File: src/rtl/gather_unpacker_pkg.sv
// Shared types and constants for the gather receive path.
package gather_unpacker_pkg;

  localparam int unsigned DW          = 34;
  localparam int unsigned PKT_LEN     = 8;
  localparam int unsigned PKT_LEN_LOG = 3;
  localparam int unsigned NB          = PKT_LEN - 2;
  localparam int unsigned SID_W       = 10;

  // Flit type field, carried in data[DW-1:DW-2]
  localparam logic [1:0] HEAD = 2'd0;
  localparam logic [1:0] BODY = 2'd1;
  localparam logic [1:0] TAIL = 2'd2;

  typedef enum logic [1:0] {
    ERR_STRAY  = 2'd0,
    ERR_SHORT  = 2'd1,
    ERR_LONG   = 2'd2,
    ERR_NESTED = 2'd3
  } err_code_e;

  typedef enum logic {
    WAIT_HEAD = 1'b0,
    IN_PKT    = 1'b1
  } state_e;

  function automatic logic [1:0] flit_type(input logic [DW-1:0] flit);
    return flit[DW-1:DW-2];
  endfunction

endpackage

File: src/rtl/sync_fifo.sv
// Synchronous FIFO, registered storage, wrap-bit pointers for full/empty.
module sync_fifo #(
  parameter int unsigned WIDTH = 8,
  parameter int unsigned DEPTH = 4
) (
  input  logic             clk,
  input  logic             rst,
  input  logic             push_i,
  input  logic [WIDTH-1:0] data_i,
  input  logic             pop_i,
  output logic [WIDTH-1:0] data_o,
  output logic             full_o,
  output logic             empty_o
);

  localparam int unsigned AW = $clog2(DEPTH);

  logic [AW:0]      wr_q, wr_d;
  logic [AW:0]      rd_q, rd_d;
  logic [WIDTH-1:0] mem_q [DEPTH];
  logic [WIDTH-1:0] mem_d [DEPTH];
  logic             do_push;
  logic             do_pop;

  // Status flags; a push is refused while full even if a pop happens too
  always_comb begin
    empty_o = (wr_q == rd_q);
    full_o  = (wr_q[AW] != rd_q[AW]) && (wr_q[AW-1:0] == rd_q[AW-1:0]);
    do_push = push_i && !full_o;
    do_pop  = pop_i && !empty_o;
  end

  // Next pointers and storage contents
  always_comb begin
    wr_d  = wr_q;
    rd_d  = rd_q;
    mem_d = mem_q;
    if (do_push) begin
      mem_d[wr_q[AW-1:0]] = data_i;
      wr_d = wr_q + (AW+1)'(1);
    end
    if (do_pop) begin
      rd_d = rd_q + (AW+1)'(1);
    end
  end

  // State registers
  always_ff @(posedge clk) begin
    if (rst) begin
      wr_q <= '0;
      rd_q <= '0;
      for (int unsigned i = 0; i < DEPTH; i++) begin
        mem_q[i] <= '0;
      end
    end else begin
      wr_q  <= wr_d;
      rd_q  <= rd_d;
      mem_q <= mem_d;
    end
  end

  assign data_o = empty_o ? '0 : mem_q[rd_q[AW-1:0]];

endmodule

File: src/rtl/gather_unpacker.sv
// Receive stage: strips HEAD/TAIL, tags BODY payloads with stream_id, flags malformed packets.
module gather_unpacker #(
  parameter int unsigned FIFO_DEPTH = 4,
  parameter int unsigned SID_W      = gather_unpacker_pkg::SID_W
) (
  input  logic                                clk,
  input  logic                                rst,
  input  logic                                valid_i_nw,
  input  logic [gather_unpacker_pkg::DW-1:0]  data_i_nw,
  output logic                                ready_o_nw,
  output logic                                valid_o_pe,
  output logic [gather_unpacker_pkg::DW-3:0]  data_o_pe,
  output logic [SID_W-1:0]                    sid_o_pe,
  output logic                                last_o_pe,
  input  logic                                ready_i_pe,
  output logic                                err_o,
  output logic [1:0]                          err_code_o
);

  import gather_unpacker_pkg::*;

  localparam int unsigned FW = DW - 2 + SID_W + 1;
  localparam logic [PKT_LEN_LOG-1:0] NB_C    = PKT_LEN_LOG'(NB);
  localparam logic [PKT_LEN_LOG-1:0] NB_LAST = PKT_LEN_LOG'(NB - 1);

  state_e                 state_q, state_d;
  logic [PKT_LEN_LOG-1:0] cnt_q, cnt_d;
  logic [SID_W-1:0]       sid_q, sid_d;
  logic                   err_q, err_d;
  err_code_e              err_code_q, err_code_d;

  logic [1:0]    ftype;
  logic          acc;
  logic          push;
  logic          fifo_full;
  logic          fifo_empty;
  logic [FW-1:0] push_data;
  logic [FW-1:0] pop_data;

  // State, counter, latched stream_id and registered error strobe
  always_ff @(posedge clk) begin
    if (rst) begin
      state_q    <= WAIT_HEAD;
      cnt_q      <= '0;
      sid_q      <= '0;
      err_q      <= 1'b0;
      err_code_q <= ERR_STRAY;
    end else begin
      state_q    <= state_d;
      cnt_q      <= cnt_d;
      sid_q      <= sid_d;
      err_q      <= err_d;
      err_code_q <= err_code_d;
    end
  end

  // Next state: HEAD opens a packet, TAIL closes it
  always_comb begin
    state_d = state_q;
    if (acc) begin
      unique case (state_q)
        WAIT_HEAD: if (ftype == HEAD) state_d = IN_PKT;
        IN_PKT:    if (ftype == TAIL) state_d = WAIT_HEAD;
        default:   state_d = WAIT_HEAD;
      endcase
    end
  end

  // Handshake, push, counter/sid updates and error classification
  always_comb begin
    ftype      = flit_type(data_i_nw);
    ready_o_nw = (state_q == WAIT_HEAD) || (ftype != BODY) || !fifo_full;
    acc        = valid_i_nw && ready_o_nw;
    push       = 1'b0;
    cnt_d      = cnt_q;
    sid_d      = sid_q;
    err_d      = 1'b0;
    err_code_d = ERR_STRAY;
    push_data  = {data_i_nw[DW-3:0], sid_q, (cnt_q == NB_LAST)};
    if (acc) begin
      if (state_q == WAIT_HEAD) begin
        if (ftype == HEAD) begin
          sid_d = data_i_nw[SID_W-1:0];
          cnt_d = '0;
        end else if (ftype == BODY || ftype == TAIL) begin
          err_d      = 1'b1;
          err_code_d = ERR_STRAY;
        end
      end else begin
        unique case (ftype)
          HEAD: begin
            err_d      = 1'b1;
            err_code_d = ERR_NESTED;
            sid_d      = data_i_nw[SID_W-1:0];
            cnt_d      = '0;
          end
          BODY: begin
            if (cnt_q < NB_C) begin
              push  = 1'b1;
              cnt_d = cnt_q + PKT_LEN_LOG'(1);
            end else begin
              err_d      = 1'b1;
              err_code_d = ERR_LONG;
            end
          end
          TAIL: begin
            if (cnt_q != NB_C) begin
              err_d      = 1'b1;
              err_code_d = ERR_SHORT;
            end
          end
          default: ;
        endcase
      end
    end
  end

  sync_fifo #(
    .WIDTH (FW),
    .DEPTH (FIFO_DEPTH)
  ) u_fifo (
    .clk     (clk),
    .rst     (rst),
    .push_i  (push),
    .data_i  (push_data),
    .pop_i   (ready_i_pe),
    .data_o  (pop_data),
    .full_o  (fifo_full),
    .empty_o (fifo_empty)
  );

  assign valid_o_pe = !fifo_empty;
  assign data_o_pe  = pop_data[FW-1:SID_W+1];
  assign sid_o_pe   = pop_data[SID_W:1];
  assign last_o_pe  = pop_data[0];
  assign err_o      = err_q;
  assign err_code_o = err_code_q;

endmodule

File: config.mk
export PLATFORM = ihp-sg13g2
export DESIGN_NAME = gather_unpacker
export DESIGN_NICKNAME = d
export VERILOG_FILES = /design/src/rtl/gather_unpacker_pkg.sv /design/src/rtl/sync_fifo.sv /design/src/rtl/gather_unpacker.sv
export SDC_FILE = /design/constraint.sdc
export NUM_CORES = 1
export LEC_CHECK = 0
export ABC_AREA = 0
export BUFFER_PORTS_ARGS = -buffer_cell sg13g2_buf_2
export CORE_UTILIZATION = 54
export DETAILED_ROUTE_END_ITERATION = 10
export PLACE_DENSITY_LB_ADDON = 0.2
export SLEW_MARGIN = 20
export SYNTH_ARGS = -nofsm -noshare
export SYNTH_HDL_FRONTEND = slang
export SYNTH_HIERARCHICAL = 1
export SYNTH_SLANG_ARGS = --single-unit
File: constraint.sdc
create_clock -name clk -period 1.6 [get_ports clk]
set_input_delay 0.48 -clock clk [delete_from_list [all_inputs] [get_ports clk]]
set_output_delay 0.48 -clock clk [all_outputs]
set_load 0.02 [all_outputs]
==> key figures, run 1 <==
Outcome
  – Outcome: finished, violations left
  – Failing checks: fanout limit, setup timing

STA
  – FMAX: about 0.53 GHz
  – Final setup viols: 222
  – Clock Skews: 0.003452 ns
  – Final Max Slew Viols: 0
  – Max-fanout violation count: 1
  – RSZ-0062 raised after global routing: yes
  – Worst Tran Pin Value: around 0.24 ns
  – Crit path time final: 1.895 ns
  – Hold_ws: just under 0.3 ns
  – Rel. slew slack: 0.9049
  – Hold Vio Cnt, Final: 0
  – Crit share post-route: 1.184
  – Worst setup margin: -0.2946 ns

Final layout
  – Final Util: 0.7150
  – Commonest cells after routing, fill and taps aside: 272 x nand2_1, 195 x tiehi, 192 x dfrbpq_1
  – Area delta synth->final: 30.71%
  – Commonest non-fill, non-tap cell in the layout: nand2_1
  – # diodes: 0
  – Layout Cells excl Fill: 1456
  – # nets final: 1493
  – Final Instance Area: 24660 sq um
  – Fraction of layout cells with a size suffix above 1: 0.2170

Floorplanning
  – Top Ports: 86
  – Die Y: 221.9 um
  – N_taps: 0
  – Core area: 34500 sq um
  – Initial core utilization: 0.5470
  – Cell Rows: 49
  – Die area: 49250 sq um
  – Die Wd: 221.9 um

GRT
  – Total grt overflow: 0
  – Initial antenna violation count: 0
  – Number of global-route vias before repair: around 8700
  – Largest net degree at the start of global routing: 17
  – GRT Total Usage: 0.1023
  – First-pass GRT wire length: 58.69 mm

Clock tree
  – H-tree lvl count: 5
  – Clock slew at reported path FFs: approximately 0.030 ns
  – TritonCTS clock tree: built
  – Clock sinks: 195
  – Later-pin clock latency in the skew report: 0.37 ns
  – Bufs on Longest Clock Path: 3
  – CTS Root Cell: buf_8
  – CTS Buf Count: 49
  – Hold_buf cts: 0

Power
  – Pleak: 816.2 nW
  – PD cells: about 460 nW/um^2
  – IR drop worst, VDD: 12630 uV

Drt
  – DR pass1 iterations: 4
  – WL/cell: roughly 26 um
  – Metal4 Wirelength: 733 um
  – Via Count: 8110
  – Metal2 WL: 20.12 mm
  – Final wirelength: 37.61 mm
  – Final ANT Viol Nets: 0
  – Via density: 5.570
  – Initial DRC count: 403
  – DRC Markers: 0
  – Metal3 Routed Length: 16.76 mm

Yosys
  – Netlist cell types: 35
  – Register area share after synthesis: 0.5063
  – Ys flop type: dfrbpq_1
  – Cell count after synthesis: ~1000
  – Mean post-synth cell area: 18.89 sq um
  – Synthesis Warnings: 4
  – #FFs+latches synth: 195
  – Post-Synthesis Cell Area: 18870 sq um

Setup path
  – Gate family responsible for the most delay along the worst path: buffers and inverters
  – CP max stage cell: or3_2
  – Startpoint Class: register
  – CP peak stage delay: 0.24 ns
  – Worst setup EP type: output pin
  – Worst EP required: 1.12 ns
  – Worst-path maximum fanout: 7
  – Buf+Inv Stages, Crit Path: 4
  – Worst-path cell chain: xor2_1 > buf_1 > or3_2 > buf_8 > buf_16 > and2_1 > buf_8
  – CP most frequent cell: buf_8
  – Crit Path Class: register to output pin
  – WP data arrival: around 1.4 ns

Hold path
  – Min-Delay Path Class: primary input to register

Job
  – Max capacitance violation total: 0

Placement
  – # port buffers: 85
  – Final Wtd Congestion: about 0.48
  – Area after DPL: roughly 22000 sq um
  – Post-DP HPWL: 26.68 mm
  – Placed cell count: 1362
  – Place WS: -0.1785 ns
sequential cells by signal (all words and copies together) (netlist names):
register,flops
cnt_q,3
err_code_o,2
err_o,1
sid_q,10
state_q,1
u_fifo/mem_q,172
u_fifo/rd_q,3
u_fifo/wr_q,3
metal layers:
layer / global-route usage / part of all wire / vias to the layer above
Metal5: 0 / 0 / -
Metal4: 0.0005358 / 0.019 / 0
Metal3: 0.1657 / 0.45 / 144
Metal2: 0.2510 / 0.53 / 3707
Metal1: - / - / 4259
synthesized netlist by cell type (2+ instances only):
master,n,share of area
buf_1,27,0.010
inv_1,7,0.0020
dfrbpq_1,195,0.51
a21o_1,3,0.0020
nor2_1,4,0.0015
buf_16,12,0.029
mux2_1,43,0.041
xnor2_1,3,0.0023
nor2b_1,91,0.044
buf_2,9,0.0043
nand3b_1,3,0.0020
or3_1,3,0.0020
o21ai_1,4,0.0019
tiehi,2,0.00077
nor3_1,8,0.0038
a21oi_2,13,0.010
mux2_2,2,0.0021
nand3_1,4,0.0019
buf_8,18,0.023
buf_4,16,0.012
nor4_1,2,0.0012
nand2_1,287,0.11
and2_1,45,0.022
a21oi_1,137,0.066
nand4_1,3,0.0017
nand2b_1,4,0.0019
mux4_1,43,0.087
xor2_1,4,0.0031
area by class of cell:
type                       instances  area (sq um)
tie                              195          1415
multi-input combinational        711          7956
fill                            1488          9832
inverter                           8         63.50
sequential                       195          9558
clock buffer                      49          1504
timing repair buffer             295          4150
clock inverter                     3         16.33
tightest hold or removal path: stages:
cell	delay [ns]
buf_2	0.07
nand2_2	0.03
a21oi_2	0.04
final timing paths:
path,start,endpoint,slack [ns],cells after the start
worst max-delay path,u_fifo/rd_q[0],sid_o_pe[2],-0.29,7
worst min-delay path,data_i_nw[26],u_fifo/mem_q[123],0.30,3
worst max register to register,u_fifo/rd_q[0],cnt_q[1],-0.21,16
worst min register to register,u_fifo/mem_q[74],u_fifo/mem_q[74],0.30,2
where the power goes:
group / total, mW / switching, mW / internal, mW
Clock: 4.47 / 1.49 / 2.97
Sequential: 6.62 / 0.00800 / 6.61
Combinational: 0.265 / 0.183 / 0.0817
Total: 11.4 / 1.69 / 9.67
logic make-up after synthesis:
logic type	share of synthesized area
AO/OA/AOI/OAI	0.08039
other	0.0007693
XOR/XNOR	0.005385
buffers and inverters	0.08212
multiplexers	0.1303
flip-flops	0.5063
AND/OR/NAND/NOR	0.1947
timing repair:
| action | CTS | global route |
|---|---|---|
| gates resized for setup | 92 | 68 |
| gates cloned | 0 | 0 |
| setup endpoints to repair | 209 | 223 |
| setup buffers | 40 | 8 |
| pin swaps | 10 | 3 |
stage by stage:
step	TNS [ns]	total power [mW]
floorplan	0	6.816
global placement	-17.72	6.922
global route	-52.49	11.61
CTS	-15.30	11.37
finish	-34.55	11.35
detailed placement	-22.81	6.925
No activity file was read; power rests on OpenSTA's default activity.
==> run 2: changes to the inputs <==
--- a/config.mk
+++ b/config.mk
@@ -9,7 +9,7 @@
 export BUFFER_PORTS_ARGS = -buffer_cell sg13g2_buf_2
 export CORE_UTILIZATION = 54
 export DETAILED_ROUTE_END_ITERATION = 10
-export PLACE_DENSITY_LB_ADDON = 0.2
+export PLACE_DENSITY = 0.79
 export SLEW_MARGIN = 20
 export SYNTH_ARGS = -nofsm -noshare
 export SYNTH_HDL_FRONTEND = slang
==> run 2 against run 1 <==
  * The run still ends with fanout limit, setup timing unresolved
  * Critical endpoint is now data_o_pe[3]
  * Largest cell class unchanged
  * Critical path depth did not move
  * Global-route usage fell by 0.26 points
  * Largest power group unchanged
  * Die area did not move
==> key figures, run 2 (synthesized netlist as in run 1, its figures left out) <==
Hold path
  – Min-Delay Path Class: primary input to register

STA
  – Clock Skews: 0.004202 ns (+0.0007502 ns)
  – RSZ-0062 raised after global routing: yes
  – TNS Setup: -15.65 ns (+18.89 ns)
  – Worst setup margin: -0.2434 ns (+0.05122 ns)
  – FMAX: 0.5425 GHz (+2.8%)
  – Worst Tran Pin Value: 0.2343 ns (-0.004246 ns)
  – Hold Vio Cnt, Final: 0 (unchanged)
  – Rel. slew slack: 0.9066 (+0.001693)
  – Max-fanout violation count: 1 (unchanged)
  – Crit path time final: 1.843 ns (-0.05122 ns)
  – Final Max Slew Viols: 0 (unchanged)
  – Final setup viols: 198 (-11%)
  – Crit share post-route: 1.152 (-0.03201)

Final layout
  – Fraction of layout cells with a size suffix above 1: 0.1851 (-0.03190)
  – Top reg by flops: u_fifo/mem_q
  – Final Util: 0.6972 (-0.01772)
  – Register area: 9556 sq um (about the same)
  – Commonest non-fill, non-tap cell in the layout: nand2_1
  – Footprint of the multi-input gates: 7796 sq um (-2.0%)
  – Commonest cells after routing, fill and taps aside: 287 x nand2_1, 195 x tiehi, 193 x dfrbpq_1
  – Max reg flops: 172 (unchanged)
  – # diodes: 0 (unchanged)
  – Largest registers: u_fifo/mem_q x172, sid_q x10
  – Fillers: 1532 (+3.0%)
  – Area delta synth->final: 27.47%
  – Layout Cells excl Fill: 1426 (-2.1%)
  – # nets final: 1463 (-2.0%)

Setup path
  – Worst-path cell chain: xor2_1 > buf_1 > or3_1 > buf_8 > buf_16 > and2_1 > buf_2
  – Worst-path maximum fanout: 8 (+1)
  – Worst EP required: 1.12 ns (about the same)
  – Crit Path Class: register to output pin
  – CP peak stage delay: 0.20 ns (-0.04 ns)
  – Gate family responsible for the most delay along the worst path: buffers and inverters
  – Buf+Inv Stages, Crit Path: 4 (unchanged)
  – WP data arrival: 1.36 ns (-0.05 ns)
  – Startpoint Class: register
  – CP max stage cell: dfrbpq_2
  – Worst setup EP type: output pin

GRT
  – Initial antenna violation count: 0 (unchanged)
  – Total grt overflow: 0 (unchanged)
  – Metal2 Use GR: 0.2582 (+0.007233)
  – Largest net degree at the start of global routing: 17 (unchanged)
  – Number of global-route vias before repair: 8384 (-3.1%)
  – Most Used Layer, Global Route: Metal2
  – GRT Total Usage: 0.09969 (-0.002591)
  – Metal3 usage: 0.1500 (-0.01569)
  – Metal4 Usage GRT: 0.001518 (+0.0009822)
  – First-pass GRT wire length: 57.18 mm (-2.6%)

Drt
  – Metal2 WL: 20.40 mm (+1.4%)
  – Via density: 5.684 (+2.1%)
  – Via Count: 8106 (-0.049%)
  – DRC Markers: 0 (unchanged)
  – Final ANT Viol Nets: 0 (unchanged)
  – Metal3 Routed Length: 15.43 mm (-8.0%)
  – Initial DRC count: 363 (-9.9%)
  – Metal4 Wirelength: 1.228 mm (+68%)
  – Final wirelength: 37.06 mm (-1.5%)
  – DR pass1 iterations: 5 (+1)
  – WL/cell: 25.99 um (+0.61%)

Power
  – PD cells: 471.7 nW/um^2 (+2.5%)
  – Pleak: 839.1 nW (+2.8%)
  – IR drop worst, VDD: 19890 uV (+58%)

Clock tree
  – CTS Buf Count: 49 (unchanged)
  – CTS Root Cell: buf_8
  – Clock sinks: 195 (unchanged)
  – Bufs on Longest Clock Path: 3 (unchanged)
  – Clock slew at reported path FFs: 0.03 ns (about the same)
  – TritonCTS clock tree: built
  – H-tree lvl count: 5 (unchanged)
  – Later-pin clock latency in the skew report: 0.37 ns (about the same)

Floorplanning
  – Core area: 34500 sq um (unchanged)
  – Initial core utilization: 0.5470 (unchanged)
  – Die area: 49250 sq um (unchanged)
  – Cell Rows: 49 (unchanged)
  – Top Ports: 86 (unchanged)
  – Die Wd: 221.9 um (unchanged)
  – Die Y: 221.9 um (unchanged)
  – N_taps: 0 (unchanged)

Placement
  – Placed cell count: 1365 (+0.22%)
  – # port buffers: 85 (unchanged)
  – Post-DP HPWL: 27.01 mm (+1.2%)
  – Final Wtd Congestion: 0.4792 (+0.23%)
  – Place WS: -0.2075 ns (-0.02900 ns)

Outcome
  – Outcome: finished, violations left
  – Failing checks: fanout limit, setup timing

Job
  – Max capacitance violation total: 0 (unchanged)
[run 2: cell count changes in the layout (fill, tap and decap cells not counted), sizes merged]
| cell | change |
|---|---|
| buf | -30 |
[run 2: metrics by stage]
step           total power [mW]  area (sq um)  hold WS, ns
3_5_place_dp              6.923         21580       0.2864
2_1_floorplan             6.816         20270       0.2772
3_3_place_gp              6.920         21580       0.2826
6_report                  11.35         24050       0.2927
4_1_cts                   11.36         23730       0.2743
5_1_grt                   11.61         24050       0.2700
[run 2: layout make-up]
type,count,area share
Clock buffer,49,0.06254
Timing Repair Buffer,265,0.1538
Inverter,8,0.002640
Multi-Input combinational cell,711,0.3242
Sequential cell,195,0.3973
Clock inverter,3,0.0006789
Tie cell,195,0.05884
[run 2: tightest hold or removal path: stages]
cell	delay, ns
buf_2	0.07
nand2_1	0.03
a21oi_1	0.05
[run 2: where the power goes]
part | switching [mW] | internal (mW)
clock | 1.49 | 2.97
sequential | 0.00818 | 6.61
combinational | 0.181 | 0.0798
[run 2: final timing paths]
path	startpoint	to	slack [ns]	cells after the start
max reg2reg	u_fifo/rd_q[1]	u_fifo/mem_q[114]	-0.08	12
max	u_fifo/rd_q[1]	data_o_pe[3]	-0.24	7
min reg2reg	u_fifo/mem_q[74]	u_fifo/mem_q[74]	0.30	2
min	data_i_nw[14]	u_fifo/mem_q[111]	0.29	3
[run 2: routing by layer]
layer | share of wire | vias up
Metal1 | - | 4205
Metal2 | 0.55 | 3700
Metal3 | 0.42 | 197
Metal4 | 0.033 | 4
Metal5 | 0.00019 | -
[run 2: repair_timing]
| item | 4_1_cts | 5_1_grt |
|---|---|---|
| setup buffers | 6 | 3 |
| pin swaps | 9 | 6 |
| resized for setup | 73 | 29 |
| hold buffers | 0 | 0 |
| setup endpoints to repair | 183 | 217 |
==> run 3: changes to the inputs <==
--- a/config.mk
+++ b/config.mk
@@ -10,6 +10,7 @@
 export CORE_UTILIZATION = 54
 export DETAILED_ROUTE_END_ITERATION = 10
 export PLACE_DENSITY = 0.79
+export SETUP_SLACK_MARGIN = 0.02
 export SLEW_MARGIN = 20
 export SYNTH_ARGS = -nofsm -noshare
 export SYNTH_HDL_FRONTEND = slang
==> run 3 against run 2 <==
  * The flow still finishes with violations (fanout limit, setup timing)
  * Via count increased by 12%
  * Total power increased by 1.2%
  * Clock power increased by 2%
  * Die area stayed put
  * Non-clock buffer count increased by 17
  * Count of clock-buffer cells in the layout unchanged
  * Clock skew up 0.0077 ns
  * Utilization is 6.0 points higher
  * Routed wire length increased by 24%
==> key figures, run 3 (synthesized netlist as in run 1, its figures left out) <==
Final layout
  – Commonest cells after routing, fill and taps aside: 195 x tiehi, 193 x dfrbpq_1, 174 x nand2_2
  – # diodes: 0 (unchanged)
  – Area delta synth->final: 38.42%
  – Fillers: 1225 (-20%)
  – Max reg flops: 172 (unchanged)
  – Layout Cells excl Fill: 1443 (+1.2%)
  – Final Instance Area: 26120 sq um (+8.6%)
  – Fraction of layout cells with a size suffix above 1: 0.3902 (+0.2050)
  – Commonest non-fill, non-tap cell in the layout: tiehi
  – Top reg by flops: u_fifo/mem_q
  – # nets final: 1480 (+1.2%)
  – Largest registers: u_fifo/mem_q x172, sid_q x10

STA
  – Max-fanout violation count: 1 (unchanged)
  – Rel. slew slack: 0.8986 (-0.008012)
  – FMAX: 0.5174 GHz (-4.6%)
  – Crit share post-route: 1.208 (+0.05585)
  – Hold Vio Cnt, Final: 0 (unchanged)
  – Crit path time final: 1.933 ns (+0.08935 ns)
  – RSZ-0062 raised after global routing: yes
  – Hold_ws: 0.2965 ns (+0.003846 ns)
  – Worst setup margin: -0.3328 ns (-0.08935 ns)
  – Clock Skews: 0.01188 ns (+0.007677 ns)
  – Final setup viols: 218 (+10%)
  – Final Max Slew Viols: 0 (unchanged)
  – Worst Tran Pin Value: 0.2544 ns (+0.02009 ns)

GRT
  – Largest net degree at the start of global routing: 17 (unchanged)
  – GRT Total Usage: 0.09785 (-0.001839)
  – Total grt overflow: 0 (unchanged)
  – First-pass GRT wire length: 56.26 mm (-1.6%)
  – Initial antenna violation count: 0 (unchanged)
  – Number of global-route vias before repair: 8420 (+0.43%)

Outcome
  – Failing checks: fanout limit, setup timing
  – Outcome: finished, violations left

Setup path
  – Worst-path maximum fanout: 8 (unchanged)
  – Worst-path cell chain: xor2_1 > buf_1 > or3_1 > buf_8 > buf_16 > and2_1 > buf_2
  – WP data arrival: 1.45 ns (+0.09 ns)
  – Worst EP required: 1.12 ns (about the same)
  – CP peak stage delay: 0.22 ns (+0.02 ns)
  – CP max stage cell: dfrbpq_1
  – Startpoint Class: register
  – Setup slack, reg-to-reg: -0.22 ns (-0.14 ns)
  – Crit Path Class: register to output pin
  – Worst setup EP type: output pin

Drt
  – DRC Markers: 0 (unchanged)
  – DR pass1 iterations: 5 (unchanged)
  – Via Count: 9076 (+12%)
  – Final wirelength: 45.85 mm (+24%)
  – Via density: 6.290 (+11%)
  – Initial DRC count: 595 (+64%)
  – Final ANT Viol Nets: 0 (unchanged)
  – WL/cell: 31.77 um (+22%)

Placement
  – Area after DPL: 21530 sq um (-0.26%)
  – Final Wtd Congestion: 0.4936 (+3.0%)
  – Placed cell count: 1366 (+0.073%)
  – Post-DP HPWL: 26.74 mm (-1.0%)
  – # port buffers: 85 (unchanged)
  – Place WS: -0.1774 ns (+0.03012 ns)

Floorplanning
  – Initial core utilization: 0.5470 (unchanged)
  – Cell Rows: 49 (unchanged)
  – Core area: 34500 sq um (unchanged)
  – Die area: 49250 sq um (unchanged)
  – Top Ports: 86 (unchanged)
  – Die Wd: 221.9 um (unchanged)
  – N_taps: 0 (unchanged)
  – Die Y: 221.9 um (unchanged)

Power
  – IR drop worst, VDD: 9009 uV (-55%)
  – PD cells: 439.8 nW/um^2 (-6.8%)
  – Total power: 11.49 mW (+1.2%)
  – Pleak: 791.5 nW (-5.7%)

Clock tree
  – H-tree lvl count: 5 (unchanged)
  – Bufs on Longest Clock Path: 3 (unchanged)
  – Hold_buf cts: 0 (unchanged)
  – Later-pin clock latency in the skew report: 0.39 ns (+0.02 ns)
  – CTS Root Cell: buf_8
  – TritonCTS clock tree: built
  – CTS Buf Count: 49 (unchanged)
  – Clock slew at reported path FFs: 0.03 ns (about the same)
  – Clock sinks: 195 (unchanged)

Job
  – Max capacitance violation total: 0 (unchanged)

Hold path
  – Min-Delay Path Class: register to register
==> run 3: final timing paths <==
| check | depth (start not counted) | startpoint | end |
|---|---|---|---|
| worst min register to register | 2 | u_fifo/mem_q[93] | u_fifo/mem_q[93] |
| worst max-delay path | 7 | u_fifo/wr_q[1] | data_o_pe[17] |
| worst max register to register | 12 | u_fifo/wr_q[1] | u_fifo/mem_q[72] |
| worst min-delay path | 2 | u_fifo/mem_q[93] | u_fifo/mem_q[93] |
==> run 3: per-layer routing <==
layer   track usage  routed length (um)  up-vias
Metal1            -                   -     4261
Metal2       0.2494               25060     4418
Metal3       0.1507               17760      395
Metal4     0.001250                3020        2
Metal5            0                  10        -
==> run 3: where the power goes <==
part / switching [mW] / total [mW] / internal [mW]
Sequential: 0.0107 / 6.62 / 6.61
Clock: 1.58 / 4.56 / 2.98
Combinational: 0.224 / 0.307 / 0.0825
==> run 3: final cells by class <==
| type | count | area (sq um) | area share |
|---|---|---|---|
| clock buffers | 49 | 1504 | 0.05759 |
| clock inverters | 3 | 16.33 | 0.0006253 |
| inverters | 8 | 58.06 | 0.002223 |
| multi-input cells | 711 | 8981 | 0.3439 |
| flip-flops and latches | 195 | 9556 | 0.3659 |
| tie cells | 195 | 1415 | 0.05419 |
| repair buffers | 282 | 4585 | 0.1756 |
==> run 3: stage by stage <==
stage / util / TNS, ns
global placement: 0.6238 / -14.99
detailed placement: 0.6240 / -21.72
finish: 0.7571 / -39.76
global route: 0.7571 / -58.71
CTS: 0.6843 / -12.23
floorplan: - / 0
==> run 3: worst max-delay path, delay by kind of cell (launching register included) <==
kind	cells	cell delay (ns)
XOR/XNOR	1	0.17
buffers and inverters	4	0.43
flip-flops	1	0.22
AND/OR/NAND/NOR	2	0.24
==> run 3: timing repair <==
| action | CTS | global route |
|---|---|---|
| setup buffers | 9 | 17 |
| gates resized for setup | 68 | 369 |
| endpoints found under the hold margin | 0 | 0 |
| pin swaps | 8 | 87 |
| setup endpoints to repair | 213 | 218 |
